File: src/rtl/mips_pkg.sv
// rtl/mips_pkg.sv - shared fetch-stage types and constants
package mips_pkg;

  typedef enum logic [1:0] {
    FS_IDLE  = 2'd0,
    FS_REQ   = 2'd1,
    FS_WAIT  = 2'd2,
    FS_DRAIN = 2'd3
  } fetch_state_e;

  localparam logic [1:0] JMP_NONE = 2'b00;
  localparam logic [1:0] JMP_J    = 2'b01;
  localparam logic [1:0] JMP_JR   = 2'b10;

  localparam logic [31:0] INST_NOP = 32'd0;

  function automatic logic [31:0] word_align(input logic [31:0] addr);
    return {addr[31:2], 2'b00};
  endfunction

endpackage

File: src/rtl/if_fetch_unit_if.sv
// rtl/if_fetch_unit_if.sv - instruction memory req/ack bus
interface if_fetch_unit_if;
  logic        IMEM_Req;
  logic [31:0] IMEM_Addr;
  logic        IMEM_Ack;
  logic [31:0] IMEM_RData;

  modport master (
    output IMEM_Req,
    output IMEM_Addr,
    input  IMEM_Ack,
    input  IMEM_RData
  );

  modport slave (
    input  IMEM_Req,
    input  IMEM_Addr,
    output IMEM_Ack,
    output IMEM_RData
  );
endinterface

File: src/rtl/fetch_fifo.sv
// rtl/fetch_fifo.sv - prefetch FIFO, power-of-two depth, clear beats push/pop
module fetch_fifo #(
  parameter int DEPTH = 2,
  parameter int W     = 64
) (
  input  logic                   clk_i,
  input  logic                   rst_ni,
  input  logic                   push_i,
  input  logic                   pop_i,
  input  logic                   clear_i,
  input  logic [W-1:0]           wdata_i,
  output logic [W-1:0]           rdata_o,
  output logic                   empty_o,
  output logic [$clog2(DEPTH):0] count_o
);
  localparam int AW = $clog2(DEPTH);
  localparam int CW = AW + 1;

  logic [W-1:0]  mem_q [DEPTH];
  logic [AW-1:0] rd_ptr_q, wr_ptr_q;
  logic [CW-1:0] count_q;

  // Pointers wrap naturally because DEPTH is a power of two
  always_ff @(posedge clk_i) begin
    if (!rst_ni || clear_i) begin
      rd_ptr_q <= '0;
      wr_ptr_q <= '0;
      count_q  <= '0;
    end else begin
      if (push_i) wr_ptr_q <= wr_ptr_q + AW'(1);
      if (pop_i)  rd_ptr_q <= rd_ptr_q + AW'(1);
      count_q <= count_q + CW'(push_i) - CW'(pop_i);
    end
  end

  always_ff @(posedge clk_i) begin
    if (push_i && !clear_i) mem_q[wr_ptr_q] <= wdata_i;
  end

  assign rdata_o = mem_q[rd_ptr_q];
  assign empty_o = (count_q == '0);
  assign count_o = count_q;

endmodule

File: src/rtl/if_fetch_unit.sv
// rtl/if_fetch_unit.sv - instruction fetch front end feeding the IF/ID register
module if_fetch_unit
  import mips_pkg::*;
#(
  parameter logic [31:0] RESET_PC   = 32'h0000_0000,
  parameter int          FIFO_DEPTH = 2
) (
  input  logic                   CLK,
  input  logic                   RESET,
  input  logic                   PCWrite,
  input  logic                   Branch,
  input  logic [1:0]             Jump,
  input  logic [31:0]            BTB_Addr,
  input  logic [31:0]            Jump_Addr,
  input  logic [31:0]            JR_Addr,
  if_fetch_unit_if.master        imem,
  output logic [31:0]            IF_Instruction,
  output logic [31:0]            IF_PC_4,
  output logic                   IF_Valid
);
  localparam int CW = $clog2(FIFO_DEPTH) + 1;

  fetch_state_e  state_q, state_d;
  logic [31:0]   fetch_pc_q, fetch_pc_d;
  logic [31:0]   drain_addr_q, drain_addr_d;
  logic [31:0]   target;
  logic          req, ack, redirect, push, pop;
  logic          fifo_empty;
  logic [63:0]   fifo_head;
  logic [CW-1:0] fifo_count, count_next;

  assign req      = (state_q == FS_REQ) || (state_q == FS_DRAIN);
  assign ack      = req && imem.IMEM_Ack;
  assign redirect = Branch || (Jump == JMP_J) || (Jump == JMP_JR);

  always_comb begin
    target = BTB_Addr;
    if (Jump == JMP_JR)     target = JR_Addr;
    else if (Jump == JMP_J) target = Jump_Addr;
    target = word_align(target);
  end

  // A redirect squashes both the in-flight push and the ID-side pop
  assign push       = (state_q == FS_REQ) && ack && !redirect;
  assign pop        = PCWrite && !fifo_empty && !redirect;
  assign count_next = fifo_count + CW'(push) - CW'(pop);

  always_comb begin
    state_d      = state_q;
    fetch_pc_d   = fetch_pc_q;
    drain_addr_d = drain_addr_q;
    if (redirect) begin
      fetch_pc_d = target;
      if (req && !ack) begin
        state_d = FS_DRAIN;
        // Keep the original address if we are already draining
        if (state_q == FS_REQ) drain_addr_d = fetch_pc_q;
      end else begin
        state_d = FS_REQ;
      end
    end else begin
      unique case (state_q)
        FS_IDLE: state_d = FS_REQ;
        FS_REQ: begin
          if (push) fetch_pc_d = fetch_pc_q + 32'd4;
          state_d = (count_next < CW'(FIFO_DEPTH)) ? FS_REQ : FS_WAIT;
        end
        FS_WAIT:  if (pop) state_d = FS_REQ;
        FS_DRAIN: if (ack) state_d = FS_REQ;
        default:  state_d = FS_IDLE;
      endcase
    end
  end

  always_ff @(posedge CLK) begin
    if (!RESET) begin
      state_q      <= FS_IDLE;
      fetch_pc_q   <= RESET_PC;
      drain_addr_q <= RESET_PC;
    end else begin
      state_q      <= state_d;
      fetch_pc_q   <= fetch_pc_d;
      drain_addr_q <= drain_addr_d;
    end
  end

  fetch_fifo #(
    .DEPTH (FIFO_DEPTH),
    .W     (64)
  ) u_fifo (
    .clk_i   (CLK),
    .rst_ni  (RESET),
    .push_i  (push),
    .pop_i   (pop),
    .clear_i (redirect),
    .wdata_i ({imem.IMEM_RData, fetch_pc_q + 32'd4}),
    .rdata_o (fifo_head),
    .empty_o (fifo_empty),
    .count_o (fifo_count)
  );

  assign imem.IMEM_Req  = req;
  assign imem.IMEM_Addr = (state_q == FS_DRAIN) ? drain_addr_q : fetch_pc_q;

  assign IF_Valid       = !fifo_empty;
  assign IF_Instruction = fifo_empty ? INST_NOP : fifo_head[63:32];
  assign IF_PC_4        = fifo_empty ? 32'd0    : fifo_head[31:0];

endmodule

File: src/flat_wrapper.sv
// flat-port wrapper written by rule: the top's interface ports become plain ports
module if_fetch_unit_flat import mips_pkg::*;
#(
  parameter logic [31:0] RESET_PC   = 32'h0000_0000,
  parameter int          FIFO_DEPTH = 2
)
  (CLK, RESET, PCWrite, Branch, Jump, BTB_Addr, Jump_Addr, JR_Addr, IF_Instruction, IF_PC_4, IF_Valid, imem_IMEM_Req, imem_IMEM_Addr, imem_IMEM_Ack, imem_IMEM_RData);
  if_fetch_unit_if imem_i ();
  input  logic CLK;
  input  logic RESET;
  input  logic PCWrite;
  input  logic Branch;
  input  logic [1:0] Jump;
  input  logic [31:0] BTB_Addr;
  input  logic [31:0] Jump_Addr;
  input  logic [31:0] JR_Addr;
  output logic [31:0] IF_Instruction;
  output logic [31:0] IF_PC_4;
  output logic IF_Valid;
  output wire logic [$bits(imem_i.IMEM_Req)-1:0] imem_IMEM_Req;
  output wire logic [$bits(imem_i.IMEM_Addr)-1:0] imem_IMEM_Addr;
  input wire logic [$bits(imem_i.IMEM_Ack)-1:0] imem_IMEM_Ack;
  input wire logic [$bits(imem_i.IMEM_RData)-1:0] imem_IMEM_RData;
  assign imem_IMEM_Req = imem_i.IMEM_Req;
  assign imem_IMEM_Addr = imem_i.IMEM_Addr;
  assign imem_i.IMEM_Ack = imem_IMEM_Ack;
  assign imem_i.IMEM_RData = imem_IMEM_RData;
  if_fetch_unit #(.RESET_PC(RESET_PC), .FIFO_DEPTH(FIFO_DEPTH)) u_core (.CLK(CLK), .RESET(RESET), .PCWrite(PCWrite), .Branch(Branch), .Jump(Jump), .BTB_Addr(BTB_Addr), .Jump_Addr(Jump_Addr), .JR_Addr(JR_Addr), .imem(imem_i), .IF_Instruction(IF_Instruction), .IF_PC_4(IF_PC_4), .IF_Valid(IF_Valid));
endmodule
File: config.mk
export PLATFORM = ihp-sg13g2
export DESIGN_NAME = if_fetch_unit_flat
export DESIGN_NICKNAME = d
export VERILOG_FILES = /design/src/rtl/mips_pkg.sv /design/src/rtl/if_fetch_unit_if.sv /design/src/rtl/fetch_fifo.sv /design/src/rtl/if_fetch_unit.sv /design/src/flat_wrapper.sv
export SDC_FILE = /design/constraint.sdc
export NUM_CORES = 1
export LEC_CHECK = 0
export BUFFER_PORTS_ARGS = -buffer_cell sg13g2_buf_1
export CAP_MARGIN = 20
export CELL_PAD_IN_SITES_DETAIL_PLACEMENT = 0
export CELL_PAD_IN_SITES_GLOBAL_PLACEMENT = 1
export CORE_ASPECT_RATIO = 0.9
export CORE_UTILIZATION = 45
export CTS_CLUSTER_DIAMETER = 150
export DETAILED_ROUTE_END_ITERATION = 12
export HOLD_SLACK_MARGIN = 0.08
export PLACE_DENSITY = 0.83
export REMOVE_ABC_BUFFERS = 1
export SKIP_CTS_REPAIR_TIMING = 1
export SYNTH_ARGS = -nofsm -noshare
export SYNTH_HDL_FRONTEND = slang
export SYNTH_SLANG_ARGS = --single-unit
File: constraint.sdc
create_clock -name CLK -period 2.05 [get_ports CLK]
set_input_delay 0.615 -clock CLK [delete_from_list [all_inputs] [get_ports CLK]]
set_output_delay 0.615 -clock CLK [all_outputs]
set_load 0.01 [all_outputs]
==> impl_metrics.py, run 1 <==
metrics = {
    "clocking": {
        "root_buffer": "buf_8",
        "cts_max_level": 5,
        "cts_tree": "done",
        "clk_latency_ns": 0.37,
        "path_clk_slew_ns": 0.03,
        "numCtsBuffers": 49,
        "clockBufferDepth": 3,
        "cts.sinks": 191,
    },
    "layout": {
        "diodes": 0,
        "final_cell_mix": "buf_1, tiehi, dfrbpq_1, a21oi_1, mux2_1",
        "areaGrowthSynthToFinish_pct": 24.0,
        "final_area_um2": 24800,
        "post-route-util_pct": 56.9,
        "nNetsFinal": 1869,
        "layout-drive-gt1-share_pct": 4.90,
        "mostFrequentLayoutCell": "buf_1",
    },
    "power": {
        "power_uw": 10400,
        "p_leak_uw": 1.30,
        "vdd_ir_drop_max_mv": 6.71,
        "powerDensity_nw_per_um2": 419,
    },
    "logic_synthesis": {
        "ys_ff_latch": 191,
        "synth_xor_area_share_pct": 3.05,
        "synth_comb_area_leader": "simple AND/OR/NAND/NOR gates",
        "synth.cell_area_um2": 20000,
        "synthCells": 1242,
        "synth_compound_area_share_pct": 10.7,
        "avgSynthCellArea_um2": 16.1,
        "synthSimpleGateAreaFrac_pct": 22.3,
        "seq_area_frac_synth_pct": 46.7,
        "yosys-mux-area-fraction_pct": 11.7,
        "yosys_warnings": 1,
        "synthDistinctLibCells": 30,
        "synth_ff_type": "dfrbpq_1",
    },
    "sta": {
        "setup_viol": 0,
        "fmax_mhz": 518,
        "rsz0062_at_grt": "false",
        "hold_slack_ns": 0.302,
        "slew_violations": 0,
        "finalWorstPathRequiredPeriod_ns": 1.93,
        "finalCritPeriodShare_pct": 94.2,
        "slew_headroom_pct": 85.5,
        "worst_slew_pin_slew_ns": 0.364,
        "hold_violations": 0,
        "fin_worst_skew_ns": 0.00598,
        "drv_fanout": 1,
    },
    "placement": {
        "routabilityCongestion": 0.575,
        "post_dp_cell_area_um2": 23300,
        "port_buffers": 222,
        "dp_hpwl_um": 36200,
    },
    "route": {
        "routed-wl-metal3_um": 21200,
        "drt-metal2-wl_um": 23000,
        "top_layer": "Metal5",
        "drcViolationCount": 0,
        "wl_metal4_um": 679,
        "first_pass_iters": 5,
        "viasPerCell": 5.56,
        "drt_iter0_markers": 505,
        "postRouteAntennaNets": 0,
        "vias": 9636,
        "routed_wl_um": 44900,
        "wl_per_cell_um": 25.9,
    },
    "floorplan": {
        "die_width_um": 257,
        "initial_utilization_pct": 45.9,
        "core-area_um2": 43600,
        "die_h_um": 235,
        "pin_count": 233,
        "fp-row-count": 52,
        "dieArea_um2": 60500,
        "n_tap_cell": 0,
    },
    "run_status": {
        "status": "finished, violations left",
        "violations": "fanout limit",
    },
    "global_routing": {
        "antenna_found_initial": 0,
        "grt_pass1_wl_um": 68700,
        "grt_pass1_vias": 10069,
        "track_usage_pct": 9.72,
        "grt_max_degree": 17,
        "grt_overflow": 0,
    },
    "hold_path": {
        "min_from": "u_core.u_fifo.mem_q[1][7]",
        "hold_class": "reg -> reg",
    },
    "critical_path": {
        "worstSetupPathType": "reg -> out",
        "r2r_start": "u_core.fetch_pc_q[9]",
        "cp.arrival_ns": 1.32,
        "crit_required_ns": 1.43,
        "cp-start-kind": "flop",
        "endpoint_kind": "output pin",
        "cp_max_fo": 7,
        "crit_start": "u_core.u_fifo.count_o[1]",
    },
    "job": {
        "max_cap_viol_count": 0,
    },
}
==> cells by family after synthesis <==
logic type	count (synthesis)
buf+inv	149
simple gates	502
other cells	2
mux	129
compound gates	227
flops	191
xor+xnor	42
==> cell type report <==
type,instances,area [um^2]
fill,2433,18800
timing repair buffer,381,2910
clock buffer,49,1500
sequential,191,9360
multi-input combinational,900,9550
inverter,16,87.1
tie,195,1420
clock inverter,1,5.44
==> worst max-delay path, stage by stage, from the launching register on <==
cell	delay [ns]
dfrbpq_1	0.23
nor2_1	0.15
buf_2	0.20
buf_1	0.18
a21oi_1	0.08
buf_1	0.10
==> final timing paths <==
path | to | slack (ns) | cells past startpoint
worst max-delay path | IF_PC_4[10] | 0.12 | 5
worst min-delay path | u_core.u_fifo.mem_q[1][7] | 0.30 | 2
worst max register to register | u_core.fetch_pc_q[21] | 0.34 | 6
worst min register to register | u_core.u_fifo.mem_q[1][7] | 0.30 | 2
==> stage by stage <==
| stage | std cells | setup WS, ns | setup TNS, ns |
|---|---|---|---|
| 2_1_floorplan | 1302 | -2.83 | -233.91 |
| 3_3_place_gp | 1683 | 0.0469 | 0 |
| 3_5_place_dp | 1683 | -0.0134 | -0.0146 |
| 4_1_cts | 1733 | -0.0499 | -0.574 |
| 5_1_grt | 1733 | 0.0102 | 0 |
| 6_report | 1733 | 0.119 | 0 |
==> where the power goes <==
group	total [uW]	switching, uW	internal, uW
sequential	5910	206	5710
combinational	1000	521	482
clock	3480	1160	2320
total	10400	1890	8510
==> sequential cells by signal, indices dropped and copies added, names as in the netlist, named ones only <==
register                flops
u_core.u_fifo.mem_q       124
u_core.drain_addr_q        30
u_core.fetch_pc_q          30
u_core.state_q              2
u_core.u_fifo.count_o       2
u_core.u_fifo.rd_ptr_q      1
u_core.u_fifo.wr_ptr_q      1
==> routing by layer <==
metal | GRT usage [%] | vias up
Metal1 | - | 5176
Metal2 | 22.8 | 4323
Metal3 | 16.6 | 135
Metal4 | 0 | 2
Metal5 | 0 | -
==> cells in the mapped netlist (17+ instances only) <==
cell / number / area (um^2)
nand3b_1: 26 / 330
and2_1: 40 / 363
nand2b_1: 87 / 789
nand3_1: 73 / 662
buf_2: 29 / 263
a21oi_1: 153 / 1390
nand4_1: 19 / 207
nor2_1: 80 / 581
mux2_1: 129 / 2340
a22oi_1: 18 / 195
o21ai_1: 45 / 408
nor3_1: 18 / 163
buf_1: 104 / 755
dfrbpq_1: 191 / 9360
xnor2_1: 25 / 363
nand2_1: 115 / 835
xor2_1: 17 / 247
Note: power is estimated with default switching activity, not from simulation.
==> run 2, diff against run 1 <==
--- a/config.mk
+++ b/config.mk
@@ -14,7 +14,7 @@
 export CTS_CLUSTER_DIAMETER = 150
 export DETAILED_ROUTE_END_ITERATION = 12
 export HOLD_SLACK_MARGIN = 0.08
-export PLACE_DENSITY = 0.83
+export PLACE_DENSITY_LB_ADDON = 0.1
 export REMOVE_ABC_BUFFERS = 1
 export SKIP_CTS_REPAIR_TIMING = 1
 export SYNTH_ARGS = -nofsm -noshare
==> impl_metrics.py, run 2 (synthesized netlist as in run 1, its figures left out) <==
metrics = {
    "sta": {
        "rsz0062_at_grt": "false",
        "setup_viol": 0,
        "hold_violations": 0,
        "drv_fanout": 1,
        "fin_ws_ns": 0.113,
        "fmax_mhz": 516,
        "slew_headroom_pct": 82.1,
        "worst_slew_pin_slew_ns": 0.450,
        "setup_tns_ns": 0,
        "finalWorstPathRequiredPeriod_ns": 1.94,
        "slew_violations": 0,
        "fin_worst_skew_ns": 0.00398,
        "finalCritPeriodShare_pct": 94.5,
    },
    "clocking": {
        "clockBufferDepth": 3,
        "root_buffer": "buf_8",
        "numCtsBuffers": 49,
        "clk_latency_ns": 0.38,
        "cts_tree": "done",
        "cts.sinks": 191,
        "cts_max_level": 5,
        "path_clk_slew_ns": 0.03,
    },
    "layout": {
        "diodes": 0,
        "layout-drive-gt1-share_pct": 5.43,
        "final_cell_mix": "buf_1, tiehi, dfrbpq_1, a21oi_1, mux2_1",
        "nNetsFinal": 1868,
        "largest_reg_flops": 124,
        "n_fill_cell": 2448,
        "reg.largest.list": "u_core.u_fifo.mem_q (124), u_core.drain_addr_q (30), u_core.fetch_pc_q (30)",
        "areaGrowthSynthToFinish_pct": 24.1,
        "mostFrequentLayoutCell": "buf_1",
        "largest-register": "u_core.u_fifo.mem_q",
    },
    "job": {
        "max_cap_viol_count": 0,
    },
    "hold_path": {
        "min_to": "u_core.u_fifo.mem_q[1][26]",
        "min_from": "u_core.u_fifo.mem_q[1][26]",
        "hold_depth": 2,
        "hold_class": "reg -> reg",
    },
    "placement": {
        "pre_cts_ws_ns": 0.0143,
        "routabilityCongestion": 0.589,
        "port_buffers": 222,
        "dp_hpwl_um": 35400,
    },
    "power": {
        "powerDensity_nw_per_um2": 418,
        "power_uw": 10400,
        "vdd_ir_drop_max_mv": 6.35,
        "p_leak_uw": 1.29,
    },
    "floorplan": {
        "dieArea_um2": 60500,
        "die_h_um": 235,
        "core-area_um2": 43600,
        "n_tap_cell": 0,
        "die_width_um": 257,
        "pin_count": 233,
        "initial_utilization_pct": 45.9,
        "fp-row-count": 52,
    },
    "critical_path": {
        "crit_top_cell": "buf_1",
        "worstPathCellList": "nand2_2 -> buf_1 -> mux2_1 -> buf_1",
        "cp_slowest_cell": "dfrbpq_1",
        "crit_family": "buffers and inverters",
        "r2r-end": "u_core.fetch_pc_q[27]",
        "r2r_start": "u_core.fetch_pc_q[8]",
        "cp_max_fo": 6,
        "slowest_delay_ns": 0.25,
        "worstSetupPathType": "reg -> out",
        "reg2reg_depth": 5,
        "crit_required_ns": 1.43,
        "reg2reg_slack_ns": 0.24,
        "cp-start-kind": "flop",
        "crit_buf_inv": 2,
        "endpoint_kind": "output pin",
        "cp.arrival_ns": 1.32,
        "crit_cells": 4,
    },
    "route": {
        "drt-metal2-wl_um": 22800,
        "wl_per_cell_um": 25.8,
        "routed_wl_um": 44700,
        "routed-wl-metal3_um": 21300,
        "postRouteAntennaNets": 0,
        "vias": 9508,
        "viasPerCell": 5.49,
        "wl_metal4_um": 695,
        "drcViolationCount": 0,
        "drt_iter0_markers": 437,
        "first_pass_iters": 4,
    },
    "global_routing": {
        "track_usage_pct": 9.73,
        "grt_pass1_vias": 10081,
        "grt_overflow": 0,
        "grt_max_degree": 17,
        "antenna_found_initial": 0,
        "grt_pass1_wl_um": 68400,
    },
    "run_status": {
        "status": "finished, violations left",
        "violations": "fanout limit",
    },
}
-- run 2: changes by cell type in the layout (fill, tap and decap cells not counted), sizes merged --
cell and change:
buf -1
-- run 2: per-layer routing --
layer | share of wire [%] | global-route usage [%]
Metal3 | 48 | 16.8
Metal4 | 1.6 | 0
Metal2 | 51 | 22.6
Metal5 | 0 | 0
-- run 2: power breakdown --
| group | switching (uW) | internal (uW) |
|---|---|---|
| combinational | 517 | 483 |
| clock | 1160 | 2320 |
| sequential | 207 | 5710 |
| total | 1880 | 8510 |
-- run 2: through the flow --
step | cell area (um^2) | hold WS, ns | instances | utilization (%)
global route | 24800 | 0.316 | 1732 | 57.0
global placement | 23300 | 0.293 | 1682 | 53.5
finish | 24800 | 0.302 | 1732 | 57.0
detailed placement | 23300 | 0.294 | 1682 | 53.5
floorplan | 20400 | 0.282 | 1302 | -
CTS | 24800 | 0.305 | 1732 | 57.0
-- run 2: layout make-up --
class | instances | area (um^2) | area share (%)
Clock inverter | 1 | 5.44 | 0.0219
Inverter | 16 | 87.1 | 0.351
Sequential cell | 191 | 9360 | 37.7
Multi-Input combinational cell | 900 | 9550 | 38.4
Tie cell | 195 | 1420 | 5.70
Timing Repair Buffer | 380 | 2930 | 11.8
Clock buffer | 49 | 1500 | 6.05
-- run 2: how the worst max path moves through the flow --
| stage | endpoint | slack [ns] | from |
|---|---|---|---|
| 3_5_place_dp | u_core.u_fifo.mem_q[1][47] | 0.01 | Jump[1] |
| 5_1_grt | IF_Instruction[21] | 0.007 | u_core.u_fifo.count_o[0] |
| 2_1_floorplan | u_core.u_fifo.mem_q[0][2] | -2.83 | imem_IMEM_Ack |
| 6_report | imem_IMEM_Addr[5] | 0.11 | u_core.state_q[0] |
| 3_3_place_gp | u_core.u_fifo.mem_q[1][51] | 0.02 | Jump[1] |
| 4_1_cts | IF_Instruction[18] | -0.05 | flop |
-- run 2: worst register-to-register path: cells and delay by family (launching register included) --
kind	cells	stage delay [ns]
AND/OR/NAND/NOR	5	1.44
flip-flops	1	0.25
==> run 3, diff against run 2 <==
--- a/config.mk
+++ b/config.mk
@@ -5,12 +5,13 @@
 export SDC_FILE = /design/constraint.sdc
 export NUM_CORES = 1
 export LEC_CHECK = 0
+export ABC_AREA = 1
 export BUFFER_PORTS_ARGS = -buffer_cell sg13g2_buf_1
 export CAP_MARGIN = 20
 export CELL_PAD_IN_SITES_DETAIL_PLACEMENT = 0
 export CELL_PAD_IN_SITES_GLOBAL_PLACEMENT = 1
 export CORE_ASPECT_RATIO = 0.9
-export CORE_UTILIZATION = 45
+export CORE_UTILIZATION = 43
 export CTS_CLUSTER_DIAMETER = 150
 export DETAILED_ROUTE_END_ITERATION = 12
 export HOLD_SLACK_MARGIN = 0.08
==> impl_metrics.py, run 3 <==
metrics = {
    "logic_synthesis": {
        "synth_area_leader_cell": "dfrbpq_1",
        "synth.cell_area_um2": 18500,
        "synth_ff_type": "dfrbpq_1",
        "ys_top_cells_by_area": "dfrbpq_1, a21oi_1, o21ai_1, inv_1, nand2_1",
        "yosys_warnings": 1,
        "seq_area_frac_synth_pct": 50.5,
        "synth_top_area_share_pct": 50.5,
        "synthCells": 1278,
        "avgSynthCellArea_um2": 14.5,
        "synth_most_common_cell": "a21oi_1",
        "ys_ff_latch": 191,
        "synthDistinctLibCells": 28,
        "synth_common_cells": "a21oi_1, o21ai_1, dfrbpq_1",
    },
    "sta": {
        "rsz0062_at_grt": "true",
        "slew_headroom_pct": 90.9,
        "hold_slack_ns": 0.287,
        "fmax_mhz": 474,
        "setup_viol": 12,
        "worst_slew_pin_slew_ns": 0.228,
        "slew_violations": 0,
        "finalWorstPathRequiredPeriod_ns": 2.11,
        "hold_violations": 0,
        "fin_ws_ns": -0.0615,
        "fin_worst_skew_ns": 0.00725,
        "drv_fanout": 1,
        "finalCritPeriodShare_pct": 103,
    },
    "critical_path": {
        "cp_slowest_cell": "dfrbpq_2",
        "cp_max_fo": 3,
        "crit_required_ns": 2.30,
        "crit_family": "simple AND/OR/NAND/NOR gates",
        "crit_buf_inv": 3,
        "cp-start-kind": "flop",
        "slowest_delay_ns": 0.19,
        "crit_top_cell": "nor3_2",
        "cp.arrival_ns": 2.37,
        "endpoint_kind": "flop",
        "worstPathCellList": "nand2_2 -> nor3_2 -> nand4_1 -> nor3_2 -> nand4_1 -> buf_2 -> nor3_2 -> nand4_1 -> buf_4 -> nor3_2 -> nand3_1 -> nor3_2 -> xor2_1 -> inv_1 -> a21oi_2",
        "worstSetupPathType": "reg -> reg",
    },
    "layout": {
        "layout-drive-gt1-share_pct": 8.90,
        "areaGrowthSynthToFinish_pct": 30.7,
        "diodes": 0,
        "post-route-util_pct": 57.6,
        "largest_reg_flops": 124,
        "nNetsFinal": 1979,
        "mostFrequentLayoutCell": "buf_1",
        "stdcell_count": 1843,
        "largest-register": "u_core.u_fifo.mem_q",
        "reg.largest.list": "u_core.u_fifo.mem_q (124), u_core.drain_addr_q (30), u_core.fetch_pc_q (30)",
        "final_area_um2": 24200,
        "final_cell_mix": "buf_1, a21oi_1, o21ai_1, tiehi, dfrbpq_1",
    },
    "run_status": {
        "status": "finished, violations left",
        "violations": "fanout limit, setup timing",
    },
    "route": {
        "routed-wl-metal3_um": 18900,
        "viasPerCell": 5.13,
        "vias": 9449,
        "wl_metal4_um": 736,
        "wl_per_cell_um": 22.9,
        "drt-metal2-wl_um": 22600,
        "routed_wl_um": 42200,
        "first_pass_iters": 4,
        "drt_iter0_markers": 415,
        "drcViolationCount": 0,
        "postRouteAntennaNets": 0,
    },
    "job": {
        "max_cap_viol_count": 0,
    },
    "floorplan": {
        "fp-row-count": 51,
        "n_tap_cell": 0,
        "die_h_um": 232,
        "dieArea_um2": 58900,
        "pin_count": 233,
        "die_width_um": 254,
        "initial_utilization_pct": 44.0,
        "core-area_um2": 42100,
    },
    "clocking": {
        "path_clk_slew_ns": 0.03,
        "clockBufferDepth": 3,
        "cts_max_level": 5,
        "numCtsBuffers": 49,
        "root_buffer": "buf_8",
        "cts_tree": "done",
        "cts.sinks": 191,
        "clk_latency_ns": 0.38,
    },
    "placement": {
        "placed_cells": 1785,
        "dp_hpwl_um": 34200,
        "routabilityCongestion": 0.545,
        "port_buffers": 222,
        "pre_cts_ws_ns": -0.106,
        "post_dp_cell_area_um2": 22500,
    },
    "global_routing": {
        "grt_max_degree": 17,
        "grt_pass1_vias": 9725,
        "track_usage_pct": 9.44,
        "grt_overflow": 0,
        "grt_pass1_wl_um": 64700,
        "antenna_found_initial": 0,
    },
    "power": {
        "p_leak_uw": 1.23,
        "vdd_ir_drop_max_mv": 6.93,
        "powerDensity_nw_per_um2": 416,
    },
    "hold_path": {
        "hold_class": "reg -> reg",
    },
}
[run 3: cell count changes in the layout (fill, tap and decap cells not counted), moves of 64 or more]
cell / previous run / this run
mux2_1: 129 / 7
inv_1: 17 / 180
nand3_1: 73 / 9
nand2b_1: 87 / 6
a21oi_1: 153 / 260
o21ai_1: 45 / 215
[run 3: area by class of cell]
type | count | area, um^2
inverter | 186 | 1030
clock buffer | 49 | 1500
timing repair buffer | 432 | 3800
clock inverter | 1 | 5.44
sequential | 191 | 9360
tie | 195 | 1420
fill | 2436 | 17900
multi-input combinational | 789 | 7110
[run 3: kinds of logic (layout without fill, tap and decap cells)]
logic type	after synthesis	in the layout	share of synthesized area, %
other cells	2	195	0.0783
flops	191	191	50.5
buf+inv	296	668	11.5
simple gates	256	256	10.7
mux	7	7	0.685
compound gates	505	505	24.9
xor+xnor	21	21	1.64
[run 3: stage by stage]
step	power (uW)	TNS (ns)
2_1_floorplan	6240	-485.73
3_3_place_gp	6590	-0.0203
3_5_place_dp	6620	-0.623
4_1_cts	10100	-0.751
5_1_grt	10400	-6.69
6_report	10100	-0.431
[run 3: routing by layer]
layer / track usage (%) / vias up / share of wire (%)
Metal5: 0 / - / 0
Metal2: 23.0 / 4062 / 53
Metal1: - / 5263 / -
Metal4: 0 / 0 / 1.7
Metal3: 15.5 / 124 / 45
[run 3: path summary, 6_finish.rpt]
| path | startpoint | endpoint | slack (ns) | cells after the start |
|---|---|---|---|---|
| hold / removal | u_core.u_fifo.mem_q[1][8] | u_core.u_fifo.mem_q[1][8] | 0.29 | 2 |
| hold reg to reg | u_core.u_fifo.mem_q[1][8] | u_core.u_fifo.mem_q[1][8] | 0.29 | 2 |
| setup reg to reg | u_core.fetch_pc_q[3] | u_core.u_fifo.mem_q[1][30] | -0.06 | 15 |
| setup / recovery | u_core.fetch_pc_q[3] | u_core.u_fifo.mem_q[1][30] | -0.06 | 15 |
[run 3: report_power, final]
part / switching, uW / internal, uW / total [uW]
clock: 1170 / 2320 / 3490
combinational: 503 / 340 / 843
sequential: 166 / 5580 / 5740
[run 3: worst min-delay path: stages, from the launching register on]
cell      delay, ns
dfrbpq_1       0.16
inv_1          0.04
a21oi_1        0.05
